<file path="src/rtl/mips_cpu_harvard_hi_lo_unit.sv">
// HI/LO owner for the Harvard MIPS core: iterative MULT/MULTU/DIV/DIVU (32 steps)
// plus single-cycle MTHI/MTLO. Signed ops iterate on magnitudes and fix signs in FINISH.
module mips_cpu_harvard_hi_lo_unit (
  input  logic        clk,
  input  logic        reset,
  input  logic        start,
  input  logic [2:0]  op,
  input  logic [31:0] op_a,
  input  logic [31:0] op_b,
  output logic        busy,
  output logic        done,
  output logic [31:0] hi,
  output logic [31:0] lo
);

  typedef enum logic [1:0] {IDLE, RUN, FINISH} state_t;

  state_t      state, state_nxt;
  logic [4:0]  cnt;
  logic [63:0] acc;       // mul: {partial product, multiplier}; div: {remainder, dividend/quotient}
  logic [31:0] opnd;      // multiplicand or divisor magnitude
  logic [31:0] a_raw;
  logic        is_div, neg_q, neg_r, div0;

  logic        accept, md_op, sgn;
  logic [31:0] abs_a, abs_b;

  assign accept = start && !busy;
  assign md_op  = ~op[2];
  assign sgn    = ~op[0];
  assign abs_a  = (sgn && op_a[31]) ? -op_a : op_a;
  assign abs_b  = (sgn && op_b[31]) ? -op_b : op_b;

  logic [32:0] mul_sum, div_sh;
  logic [31:0] div_diff;
  logic [63:0] acc_step;

  always_comb begin
    mul_sum  = {1'b0, acc[63:32]} + {1'b0, opnd};
    div_sh   = acc[63:31];
    div_diff = div_sh[31:0] - opnd;
    acc_step = acc;
    if (is_div) begin
      if (div_sh >= {1'b0, opnd}) acc_step = {div_diff, acc[30:0], 1'b1};
      else                        acc_step = {div_sh[31:0], acc[30:0], 1'b0};
    end else if (acc[0]) begin
      acc_step = {mul_sum, acc[31:1]};
    end else begin
      acc_step = {1'b0, acc[63:1]};
    end
  end

  logic [63:0] res;

  always_comb begin
    res = acc;
    if (!is_div) begin
      if (neg_q) res = -acc;
    end else if (div0) begin
      res = {a_raw, 32'hFFFF_FFFF};
    end else begin
      res[31:0]  = neg_q ? -acc[31:0]  : acc[31:0];
      res[63:32] = neg_r ? -acc[63:32] : acc[63:32];
    end
  end

  always_comb begin
    state_nxt = state;
    case (state)
      IDLE:    if (accept && md_op) state_nxt = RUN;
      RUN:     if (cnt == 5'd31)    state_nxt = FINISH;
      FINISH:  state_nxt = IDLE;
      default: state_nxt = IDLE;
    endcase
  end

  always_ff @(posedge clk) begin
    if (!reset) begin
      state  <= IDLE;
      cnt    <= '0;
      acc    <= '0;
      opnd   <= '0;
      a_raw  <= '0;
      is_div <= 1'b0;
      neg_q  <= 1'b0;
      neg_r  <= 1'b0;
      div0   <= 1'b0;
      hi     <= '0;
      lo     <= '0;
      busy   <= 1'b0;
      done   <= 1'b0;
    end else begin
      state <= state_nxt;
      done  <= 1'b0;
      case (state)
        IDLE: if (accept) begin
          case (op)
            3'b100: hi <= op_a;
            3'b101: lo <= op_a;
            3'b000, 3'b001, 3'b010, 3'b011: begin
              busy   <= 1'b1;
              cnt    <= '0;
              is_div <= op[1];
              acc    <= {32'd0, op[1] ? abs_a : abs_b};
              opnd   <= op[1] ? abs_b : abs_a;
              a_raw  <= op_a;
              neg_q  <= sgn && (op_a[31] ^ op_b[31]);
              neg_r  <= sgn && op_a[31];
              div0   <= (op_b == 32'd0);
            end
            default: ;
          endcase
        end
        RUN: begin
          acc <= acc_step;
          cnt <= cnt + 5'd1;
        end
        FINISH: begin
          {hi, lo} <= res;
          busy     <= 1'b0;
          done     <= 1'b1;
        end
        default: ;
      endcase
    end
  end

endmodule

</file>
<file path="config.mk">
export PLATFORM = asap7
export DESIGN_NAME = mips_cpu_harvard_hi_lo_unit
export DESIGN_NICKNAME = d
export VERILOG_FILES = /design/src/rtl/mips_cpu_harvard_hi_lo_unit.sv
export SDC_FILE = /design/constraint.sdc
export NUM_CORES = 1
export LEC_CHECK = 0
export BUFFER_PORTS_ARGS = -buffer_cell BUFx2_ASAP7_75t_R
export CAP_MARGIN = 20
export CORE_ASPECT_RATIO = 1.25
export CORE_UTILIZATION = 55
export CORNER = WC
export CTS_CLUSTER_SIZE = 30
export DETAILED_ROUTE_END_ITERATION = 8
export GPL_TIMING_DRIVEN = 0
export PLACE_DENSITY_LB_ADDON = 0.05
export SLEW_MARGIN = 10
export SYNTH_ARGS = -nofsm -noshare
export SYNTH_HDL_FRONTEND = slang
export SYNTH_SLANG_ARGS = --single-unit
</file>
<file path="constraint.sdc">
# times in ps, capacitances in fF
create_clock -name clk -period 2030 [get_ports clk]
set_input_delay 0 -clock clk [delete_from_list [all_inputs] [get_ports clk]]
set_output_delay 0 -clock clk [all_outputs]
set_load 2 [all_outputs]
</file>
==> flow_metrics.env, run 1 <==
export IMPL_start_util=0.555
export IMPL_p_clk_frac=0.206
export IMPL_required_ps=2147
export IMPL_cts_buffers=15
export IMPL_path_clk_slew_ps=23
export IMPL_num_io_pins=136
export IMPL_cp_arrival_ps=1012
export IMPL_tns_ps=0
export IMPL_antenna_cells=0
export IMPL_path_max_fanout=10
export IMPL_fmax_ghz=1.12
export IMPL_setup_viol=0
export IMPL_yosysUniqueCellTypes=42
export IMPL_drt_wl_total_mm=9.65
export IMPL_slew_limit_headroom=0.559
export IMPL_fillCellCount=3093
export IMPL_status="finished clean"
export IMPL_cts_setup_buffers=0
export IMPL_yosysTopAreaCell="DFFHQNx1"
export IMPL_synth_area_per_cell_um2=0.116
export IMPL_dieHeight_um=28.1
export IMPL_hold_viol_final=0
export IMPL_peakVddDrop_v=0.000930
export IMPL_cellLeakagePower_nw=4650
export IMPL_tightest_slew_ps=141
export IMPL_drv_slew=0
export IMPL_die_x_um=22.9
export IMPL_cts_buffer_depth=3
export IMPL_wl_per_cell_um=3.19
export IMPL_reg2reg_from="acc[1]"
export IMPL_p_total_mw=0.408
export IMPL_drive_gt1_frac=0.558
export IMPL_synth_flop_cell="DFFHQNx1"
export IMPL_gr_usage_all_layers=0.173
export IMPL_cp_start_kind="flip-flop"
export IMPL_core_um2=540
export IMPL_layout_common_cells="BUFx2 (564), OA211x2 (291), XNOR2x2 (251)"
export IMPL_grt_pass1_wl_mm=13.6
export IMPL_grt_overflow=0
export IMPL_post_route_min_period_ps=896
export IMPL_gp_congestion=0.662
export IMPL_layout_commonest_cell="BUFx2"
export IMPL_yosysTopAreaCellShare=0.199
export IMPL_cts_tree="done"
export IMPL_nets=2894
export IMPL_m2_usage=0.358
export IMPL_use_m3=0.390
export IMPL_num_vias=25900
export IMPL_drv_cap=0
export IMPL_std_cell_rows=96
export IMPL_clock_sinks=205
export IMPL_cp_end_kind="flip-flop"
export IMPL_clk_latency_ps=127
export IMPL_fin_skew_ps=15.8
export IMPL_rsz0062_at_grt="no"
export IMPL_dieArea_um2=643
export IMPL_p_sw_frac=0.361
export IMPL_synth_area_um2=300
export IMPL_fin_crit_sh=0.441
export IMPL_cp_endpoint="hi[4]"
export IMPL_drt_pre_antenna_iters=4
export IMPL_synth_nets=2648
export IMPL_h_tree_depth=1
export IMPL_design_area_um2=329
export IMPL_seqPwrFrac=0.288
export IMPL_rr_worst_depth=14
export IMPL_dp_final_hpwl_mm=7.70
export IMPL_syn_inst=2576
export IMPL_powerDensity_nw_per_um2=1240
export IMPL_drtIter0Drc=664
export IMPL_postRouteAntennaNets=0
export IMPL_comb_power_share=0.506
export IMPL_grtUsagem4=0.0248
export IMPL_grt_max_degree=24
export IMPL_layout_area_overhead_vs_synth_pct=9.56
export IMPL_ys_seq_elements=205
export IMPL_routed_via_density=8.56
export IMPL_worstReg2RegEnd="hi[4]"
export IMPL_drc=0
export IMPL_intPower_mw=0.256
export IMPL_root_buffer="BUFx8"
export IMPL_ys_warn_count=1
export IMPL_switchingPower_mw=0.147
export IMPL_synthTopCellsByArea="DFFHQNx1 (20%), XNOR2x2 (13%), OA211x2 (11%)"
export IMPL_top_usage_layer="M3"
export IMPL_rrSetupSlack_ps=1134
export IMPL_min_path_type="primary input to flip-flop"
export IMPL_grt_pass1_vias=22500
export IMPL_crit_start="acc[1]"
export IMPL_numPortBuffers=128
export IMPL_yosysSeqAreaShare=0.199
export IMPL_synth_async_reset_ratio=0
export IMPL_worstSetupPathType="flip-flop to flip-flop"
export IMPL_placed_area_um2=315
[registers in the layout, summed over array words and instances (netlist names)]
name    cells
lo         32
cnt         5
done        1
neg_r       1
busy        1
a_raw      32
opnd       32
state       2
is_div      1
hi         32
div0        1
neg_q       1
acc        64
[area by class of cell]
| class | instances | area [um2] | area share |
|---|---|---|---|
| Sequential cell | 205 | 59.8 | 0.182 |
| Buffer | 338 | 24.8 | 0.0756 |
| Timing Repair Buffer | 229 | 16.7 | 0.0508 |
| Multi-Input combinational cell | 1828 | 206 | 0.628 |
| Inverter | 205 | 8.97 | 0.0273 |
| Clock buffer | 18 | 5.09 | 0.0155 |
| Clock inverter | 8 | 1.30 | 0.00395 |
| Tap cell | 192 | 5.60 | 0.0170 |
[metrics by stage]
stage	std cells	hold slack [ps]	setup WS, ps	utilization
2_1_floorplan	2576	16.8	1249	-
3_3_place_gp	2896	63.3	1162	0.583
3_5_place_dp	2896	62.7	1162	0.583
4_1_cts	3020	0.0253	1157	0.608
5_1_grt	3023	0.0880	1128	0.608
6_report	3023	6.00	1134	0.608
[cell families (layout without fill, tap and decap cells)]
group,Yosys count,in the layout,share of synthesized area
compound gates,726,726,0.278
xor+xnor,312,312,0.167
fa+ha+maj,52,52,0.0232
buf+inv,543,798,0.113
flops,205,205,0.199
simple gates,738,738,0.220
[metal layers]
| layer | routed length (um) | part of all wire | vias to the layer above |
|---|---|---|---|
| M6 | 3 | 0.00031 | 0 |
| M7 | 0 | 0 | - |
| M4 | 973 | 0.10 | 273 |
| M2 | 3120 | 0.32 | 14300 |
| M5 | 490 | 0.051 | 4 |
| M1 | - | - | 9272 |
| M3 | 5060 | 0.52 | 2042 |
[worst max-delay path, stage by stage, from the launching register on]
cell and delay (ps):
DFFHQNx1 111, AND3x1 65, AND3x1 59, AND3x1 80, AND5x1 88, AND3x1 43, BUFx2 46, AND4x1 52
BUFx2 53, BUFx2 67, AO21x1 43, XNOR2x2 55, AO21x1 37, OA211x2 55, BUFx2 30
[synthesized netlist by cell type, types with 16 or more instances]
master,number
MAJx2,50
NOR2x1,54
AND3x1,73
AO21x1,201
AOI211x1,48
OR3x1,98
OR2x2,61
DFFHQNx1,205
AND5x1,16
OAI21x1,25
OA21x2,79
AO32x1,16
XNOR2x2,251
INVx1,205
AND2x2,159
AO221x1,20
AND4x1,32
NAND2x1,222
XOR2x2,61
OA211x2,291
BUFx2,334
[worst min path at each step]
stage / from / endpoint / cells after the start
2_1_floorplan: op_b[30] / div0 / 2
3_3_place_gp: op_b[30] / div0 / 3
3_5_place_dp: op_b[30] / div0 / 3
4_1_cts: op_a[6] / a_raw[6] / 4
5_1_grt: op_a[0] / a_raw[0] / 4
6_report: op_a[11] / hi[11] / 5
[repair_timing]
item	in CTS	in global routing
hold buffers	98	3
endpoints found under the setup margin	0	0
hold endpoints to repair	82	3
gates resized for setup	0	0
[power groups by stage]
stage          registers, mW  clock network, mW  logic (mW)
2_1_floorplan          0.119                  0       0.169
3_3_place_gp           0.121                  0       0.199
3_5_place_dp           0.121                  0       0.200
4_1_cts                0.118             0.0837       0.203
5_1_grt                0.118             0.0871       0.212
6_report               0.118             0.0842       0.207
(Power assumes the default switching activity.)
==> run 2, diff against run 1 <==
- clock period: 2030 -> 828 ps (I/O delays scaled with it)
==> flow_metrics.env, run 2 (synthesized netlist as in run 1, its figures left out) <==
export IMPL_layout_common_cells="BUFx2 (562), OA211x2 (291), XNOR2x2 (251)"
export IMPL_setup_viol=0
export IMPL_fillCellCount=3095
export IMPL_gr_usage_all_layers=0.173
export IMPL_grt_max_degree=24
export IMPL_grt_overflow=0
export IMPL_drt_wl_total_mm=9.63
export IMPL_rr_worst_depth=13
export IMPL_die_x_um=22.9
export IMPL_clk_latency_ps=127
export IMPL_grt_pass1_vias=22500
export IMPL_cts_buffers=15
export IMPL_drv_cap=0
export IMPL_drive_gt1_frac=0.560
export IMPL_hold_viol_final=0
export IMPL_antenna_cells=0
export IMPL_drt_pre_antenna_iters=4
export IMPL_dieArea_um2=643
export IMPL_std_cell_rows=96
export IMPL_post_route_min_period_ps=806
export IMPL_cellLeakagePower_nw=4660
export IMPL_comb_power_share=0.504
export IMPL_p_clk_frac=0.207
export IMPL_num_vias=25800
export IMPL_layout_area_overhead_vs_synth_pct=9.69
export IMPL_numPortBuffers=128
export IMPL_drv_slew=0
export IMPL_drtIter0Drc=617
export IMPL_largest_register_ffs=64
export IMPL_critPathSlowestCell="DFFHQNx1"
export IMPL_required_ps=943
export IMPL_area_sequential_um2=59.8
export IMPL_start_util=0.555
export IMPL_reg2reg_from="acc[35]"
export IMPL_crit_family="compound AO/OA/AOI/OAI gates"
export IMPL_holdPathStages=5
export IMPL_fin_crit_sh=0.973
export IMPL_placedCellCount=2896
export IMPL_cp_start_kind="flip-flop"
export IMPL_cp_end_kind="flip-flop"
export IMPL_switchingPower_mw=0.361
export IMPL_wl_per_cell_um=3.18
export IMPL_worstSetupPathType="flip-flop to flip-flop"
export IMPL_path_cells="BUFx2 > INVx1 > AO22x1 > AO32x1 > AO21x1 > AO21x1 > AO21x1 > AO221x2 > BUFx2 > OA211x2 > OR3x1 > OA211x2 > BUFx2"
export IMPL_grt_pass1_wl_mm=13.6
export IMPL_setup_ws_ps=22.2
export IMPL_cts_buffer_depth=3
export IMPL_peakVddDrop_v=0.00228
export IMPL_slowest_delay_ps=85
export IMPL_dieHeight_um=28.1
export IMPL_min_path_type="primary input to flip-flop"
export IMPL_num_io_pins=136
export IMPL_intPower_mw=0.629
export IMPL_path_max_fanout=10
export IMPL_drc=0
export IMPL_postLayoutCoreUtil=0.609
export IMPL_routed_via_density=8.53
export IMPL_seqPwrFrac=0.289
export IMPL_largest_register="acc"
export IMPL_dp_final_hpwl_mm=7.70
export IMPL_root_buffer="BUFx8"
export IMPL_fmax_ghz=1.24
export IMPL_final_cells=3026
export IMPL_core_um2=540
export IMPL_multiInputGateArea_um2=206
export IMPL_fin_skew_ps=15.3
export IMPL_postRouteAntennaNets=0
export IMPL_nets=2897
export IMPL_tightest_slew_ps=140
export IMPL_tns_ps=0
export IMPL_dp_slack_ps=-39.9
export IMPL_h_tree_depth=1
export IMPL_path_clk_slew_ps=23
export IMPL_path_buf_inv=4
export IMPL_clock_sinks=205
export IMPL_cp_arrival_ps=921
export IMPL_p_sw_frac=0.363
export IMPL_hold_start="op_a[14]"
export IMPL_crit_start="acc[35]"
export IMPL_slew_limit_headroom=0.561
export IMPL_cts_tree="done"
export IMPL_gp_congestion=0.662
export IMPL_p_total_mw=0.995
export IMPL_rsz0062_at_grt="no"
export IMPL_status="finished clean"
export IMPL_layout_commonest_cell="BUFx2"
export IMPL_powerDensity_nw_per_um2=3020
export IMPL_crit_cells=13
==> run 2: cell count changes in the layout (fill, tap and decap cells not counted), sizes merged <==
cell | before | now
BUF | 585 | 588
==> run 2: worst min-delay path, cell delays in order <==
cell,delay [ps]
BUFx2,23
BUFx2,46
NAND2x1,27
OA211x2,37
AOI211x1,15
==> run 2: worst paths after layout <==
check / endpoint / slack [ps]
max: acc[0] / 22
min reg2reg: state[1] / 112
max reg2reg: acc[0] / 22
min: hi[14] / 7
==> run 2: timing repair <==
item | CTS | global route
endpoints found under the hold margin | 82 | 3
resized for setup | 5 | 5
pin swaps | 0 | 0
setup endpoints to repair | 21 | 9
setup buffers | 2 | 2
hold buffers | 98 | 3
==> run 2: final cells by class <==
cell class,instances,area share
sequential,205,0.182
clock inverter,8,0.00394
inverter,205,0.0272
multi-input combinational,1828,0.627
tap,192,0.0170
timing repair buffer,233,0.0516
clock buffer,18,0.0155
buffer,337,0.0756
==> run 2: stage by stage <==
stage               instance area, um2  hold slack (ps)
global placement                   315             63.3
floorplan                          300             16.8
CTS                                329           0.0253
detailed placement                 315             62.7
global route                       329           0.0874
finish                             329             6.72
==> run 2: power groups by stage <==
stage                     logic (mW)  clock network [mW]  registers (mW)
after floorplan                0.409                   0           0.291
after detailed placement       0.485                   0           0.295
after global routing           0.516               0.213           0.288
final                          0.502               0.206           0.287
after global placement         0.483                   0           0.295
after CTS                      0.494               0.205           0.287
==> run 2: metal layers <==
metal / GRT usage / vias to the layer above / wire, um
M4: 0.0243 / 255 / 963
M1: - / 9278 / -
M6: 0 / 0 / 2
M2: 0.359 / 14300 / 3120
M7: 0 / - / 0
M3: 0.391 / 1949 / 5060
M5: 0.0573 / 2 / 482
==> run 3, diff against run 2 <==
- CORE_UTILIZATION: 55 -> 60
==> flow_metrics.env, run 3 (synthesized netlist as in run 1, its figures left out) <==
export IMPL_status="finished clean"
export IMPL_root_buffer="BUFx8"
export IMPL_grt_pass1_vias=22400
export IMPL_gp_congestion=0.687
export IMPL_worstSetupPathType="flip-flop to flip-flop"
export IMPL_layout_commonest_cell="BUFx2"
export IMPL_path_max_fanout=10
export IMPL_numPortBuffers=128
export IMPL_worstReg2RegEnd="hi[25]"
export IMPL_placedCellCount=2888
export IMPL_tns_ps=0
export IMPL_grt_max_degree=23
export IMPL_wl_per_cell_um=3.15
export IMPL_num_io_pins=136
export IMPL_antenna_cells=0
export IMPL_layout_area_overhead_vs_synth_pct=8.71
export IMPL_num_vias=25700
export IMPL_hold_end="a_raw[12]"
export IMPL_drt_pre_antenna_iters=6
export IMPL_powerDensity_nw_per_um2=3010
export IMPL_dp_final_hpwl_mm=7.50
export IMPL_cp_arrival_ps=933
export IMPL_drt_wl_total_mm=9.43
export IMPL_min_path_type="primary input to flip-flop"
export IMPL_setup_viol=0
export IMPL_drv_slew=0
export IMPL_crit_top_cell="AND4x1"
export IMPL_fin_crit_sh=0.989
export IMPL_dieArea_um2=594
export IMPL_design_area_um2=326
export IMPL_rr_worst_depth=15
export IMPL_required_ps=942
export IMPL_m2_length_mm=2.88
export IMPL_gr_usage_all_layers=0.184
export IMPL_largest_register_ffs=64
export IMPL_crit_family="simple AND/OR/NAND/NOR gates"
export IMPL_cts_buffers=14
export IMPL_clk_latency_ps=122
export IMPL_peakVddDrop_v=0.00184
export IMPL_placed_area_um2=315
export IMPL_hold_viol_final=0
export IMPL_drtIter0Drc=657
export IMPL_nets=2869
export IMPL_core_um2=495
export IMPL_cellLeakagePower_nw=4630
export IMPL_cts_buffer_depth=3
export IMPL_routed_via_density=8.59
export IMPL_post_route_min_period_ps=819
export IMPL_holdPathStages=4
export IMPL_path_cells="BUFx3 > AND3x1 > AND4x1 > AND4x1 > AND5x1 > AND3x1 > BUFx3 > AND4x1 > BUFx6f > AND3x2 > AO21x1 > XNOR2x2 > AO21x1 > OA211x2 > BUFx2"
export IMPL_final_cells=2989
export IMPL_clock_sinks=205
export IMPL_reg2reg_from="acc[12]"
export IMPL_drc=0
export IMPL_fin_skew_ps=11.3
export IMPL_dr_wl_m4_mm=1.10
export IMPL_whs_ps=0.0971
export IMPL_cts_tree="done"
export IMPL_slowest_delay_ps=83
export IMPL_dp_slack_ps=-49.6
export IMPL_dieHeight_um=27.0
export IMPL_hold_start="op_a[12]"
export IMPL_cp_start_kind="flip-flop"
export IMPL_critPathSlowestCell="AND5x1"
export IMPL_grt_overflow=0
export IMPL_slew_limit_headroom=0.559
export IMPL_drive_gt1_frac=0.555
export IMPL_cp_end_kind="flip-flop"
export IMPL_path_buf_inv=4
export IMPL_path_clk_slew_ps=28
export IMPL_rrSetupSlack_ps=9
export IMPL_drv_cap=0
export IMPL_setup_ws_ps=9.17
export IMPL_layout_common_cells="BUFx2 (536), OA211x2 (291), XNOR2x2 (251)"
export IMPL_fmax_ghz=1.22
export IMPL_start_util=0.606
export IMPL_tightest_slew_ps=141
export IMPL_rsz0062_at_grt="no"
export IMPL_fillCellCount=2788
export IMPL_wl_m3_mm=4.84
export IMPL_die_x_um=22.0
export IMPL_h_tree_depth=1
export IMPL_std_cell_rows=92
export IMPL_grt_pass1_wl_mm=13.4
export IMPL_postRouteAntennaNets=0
export IMPL_largest_register="acc"
==> run 3: cell count changes in the layout (fill, tap and decap cells not counted), sizes merged <==
cell     change
BUF         -26
CKINVDC      -2
INV          -1
==> run 3: how the worst max path moves through the flow <==
stage            start  endpoint  slack [ps]  depth (start not counted)
4_1_cts        acc[32]   acc[57]           1                         14
3_5_place_dp    acc[1]     hi[4]         -50                         14
5_1_grt        acc[32]   acc[57]           3                         14
2_1_floorplan   acc[1]     hi[4]          47                         14
6_report       acc[12]    hi[25]           9                         15
3_3_place_gp    acc[1]     hi[4]         -49                         14
==> run 3: area by class of cell <==
cell class	instances	area [um2]	area share
inverter	205	8.97	0.0275
sequential	205	59.8	0.183
buffer	338	25.0	0.0766
tap	184	5.37	0.0165
clock inverter	5	0.394	0.00121
multi-input combinational	1828	207	0.633
timing repair buffer	205	14.9	0.0458
clock buffer	19	5.16	0.0158
==> run 3: per-layer routing <==
layer	vias up	track usage	part of all wire
M7	-	0.00965	0.0060
M6	10	0.000211	0.00074
M5	16	0.0668	0.057
M4	324	0.0430	0.12
M3	2137	0.406	0.51
M2	14000	0.368	0.31
M1	9221	-	-
==> run 3: metrics by stage <==
stage | total power, mW | utilization
after floorplan | 0.700 | -
after global placement | 0.776 | 0.636
after detailed placement | 0.779 | 0.636
after CTS | 0.972 | 0.658
after global routing | 1.00 | 0.659
final | 0.983 | 0.659
==> run 3: worst reg2reg max path, stage by stage, from the launching register on <==
cell	delay [ps]
DFFHQNx1	75
BUFx3	41
AND3x1	47
AND4x1	55
AND4x1	60
AND5x1	83
AND3x1	45
BUFx3	38
AND4x1	62
BUFx6f	40
AND3x2	56
AO21x1	33
XNOR2x2	55
AO21x1	41
OA211x2	53
BUFx2	31
==> run 3: what timing repair did <==
action,in CTS,in global routing
setup buffers,2,0
gates resized for setup,5,5
hold buffers,72,3
pin swaps,0,0
endpoints found under the hold margin,76,3
endpoints found under the setup margin,23,8
==> run 3: power breakdown <==
group	switching (mW)	internal (mW)	total [mW]
logic	0.245	0.252	0.501
clock network	0.0904	0.105	0.195
registers	0.0179	0.269	0.287
total	0.353	0.625	0.983
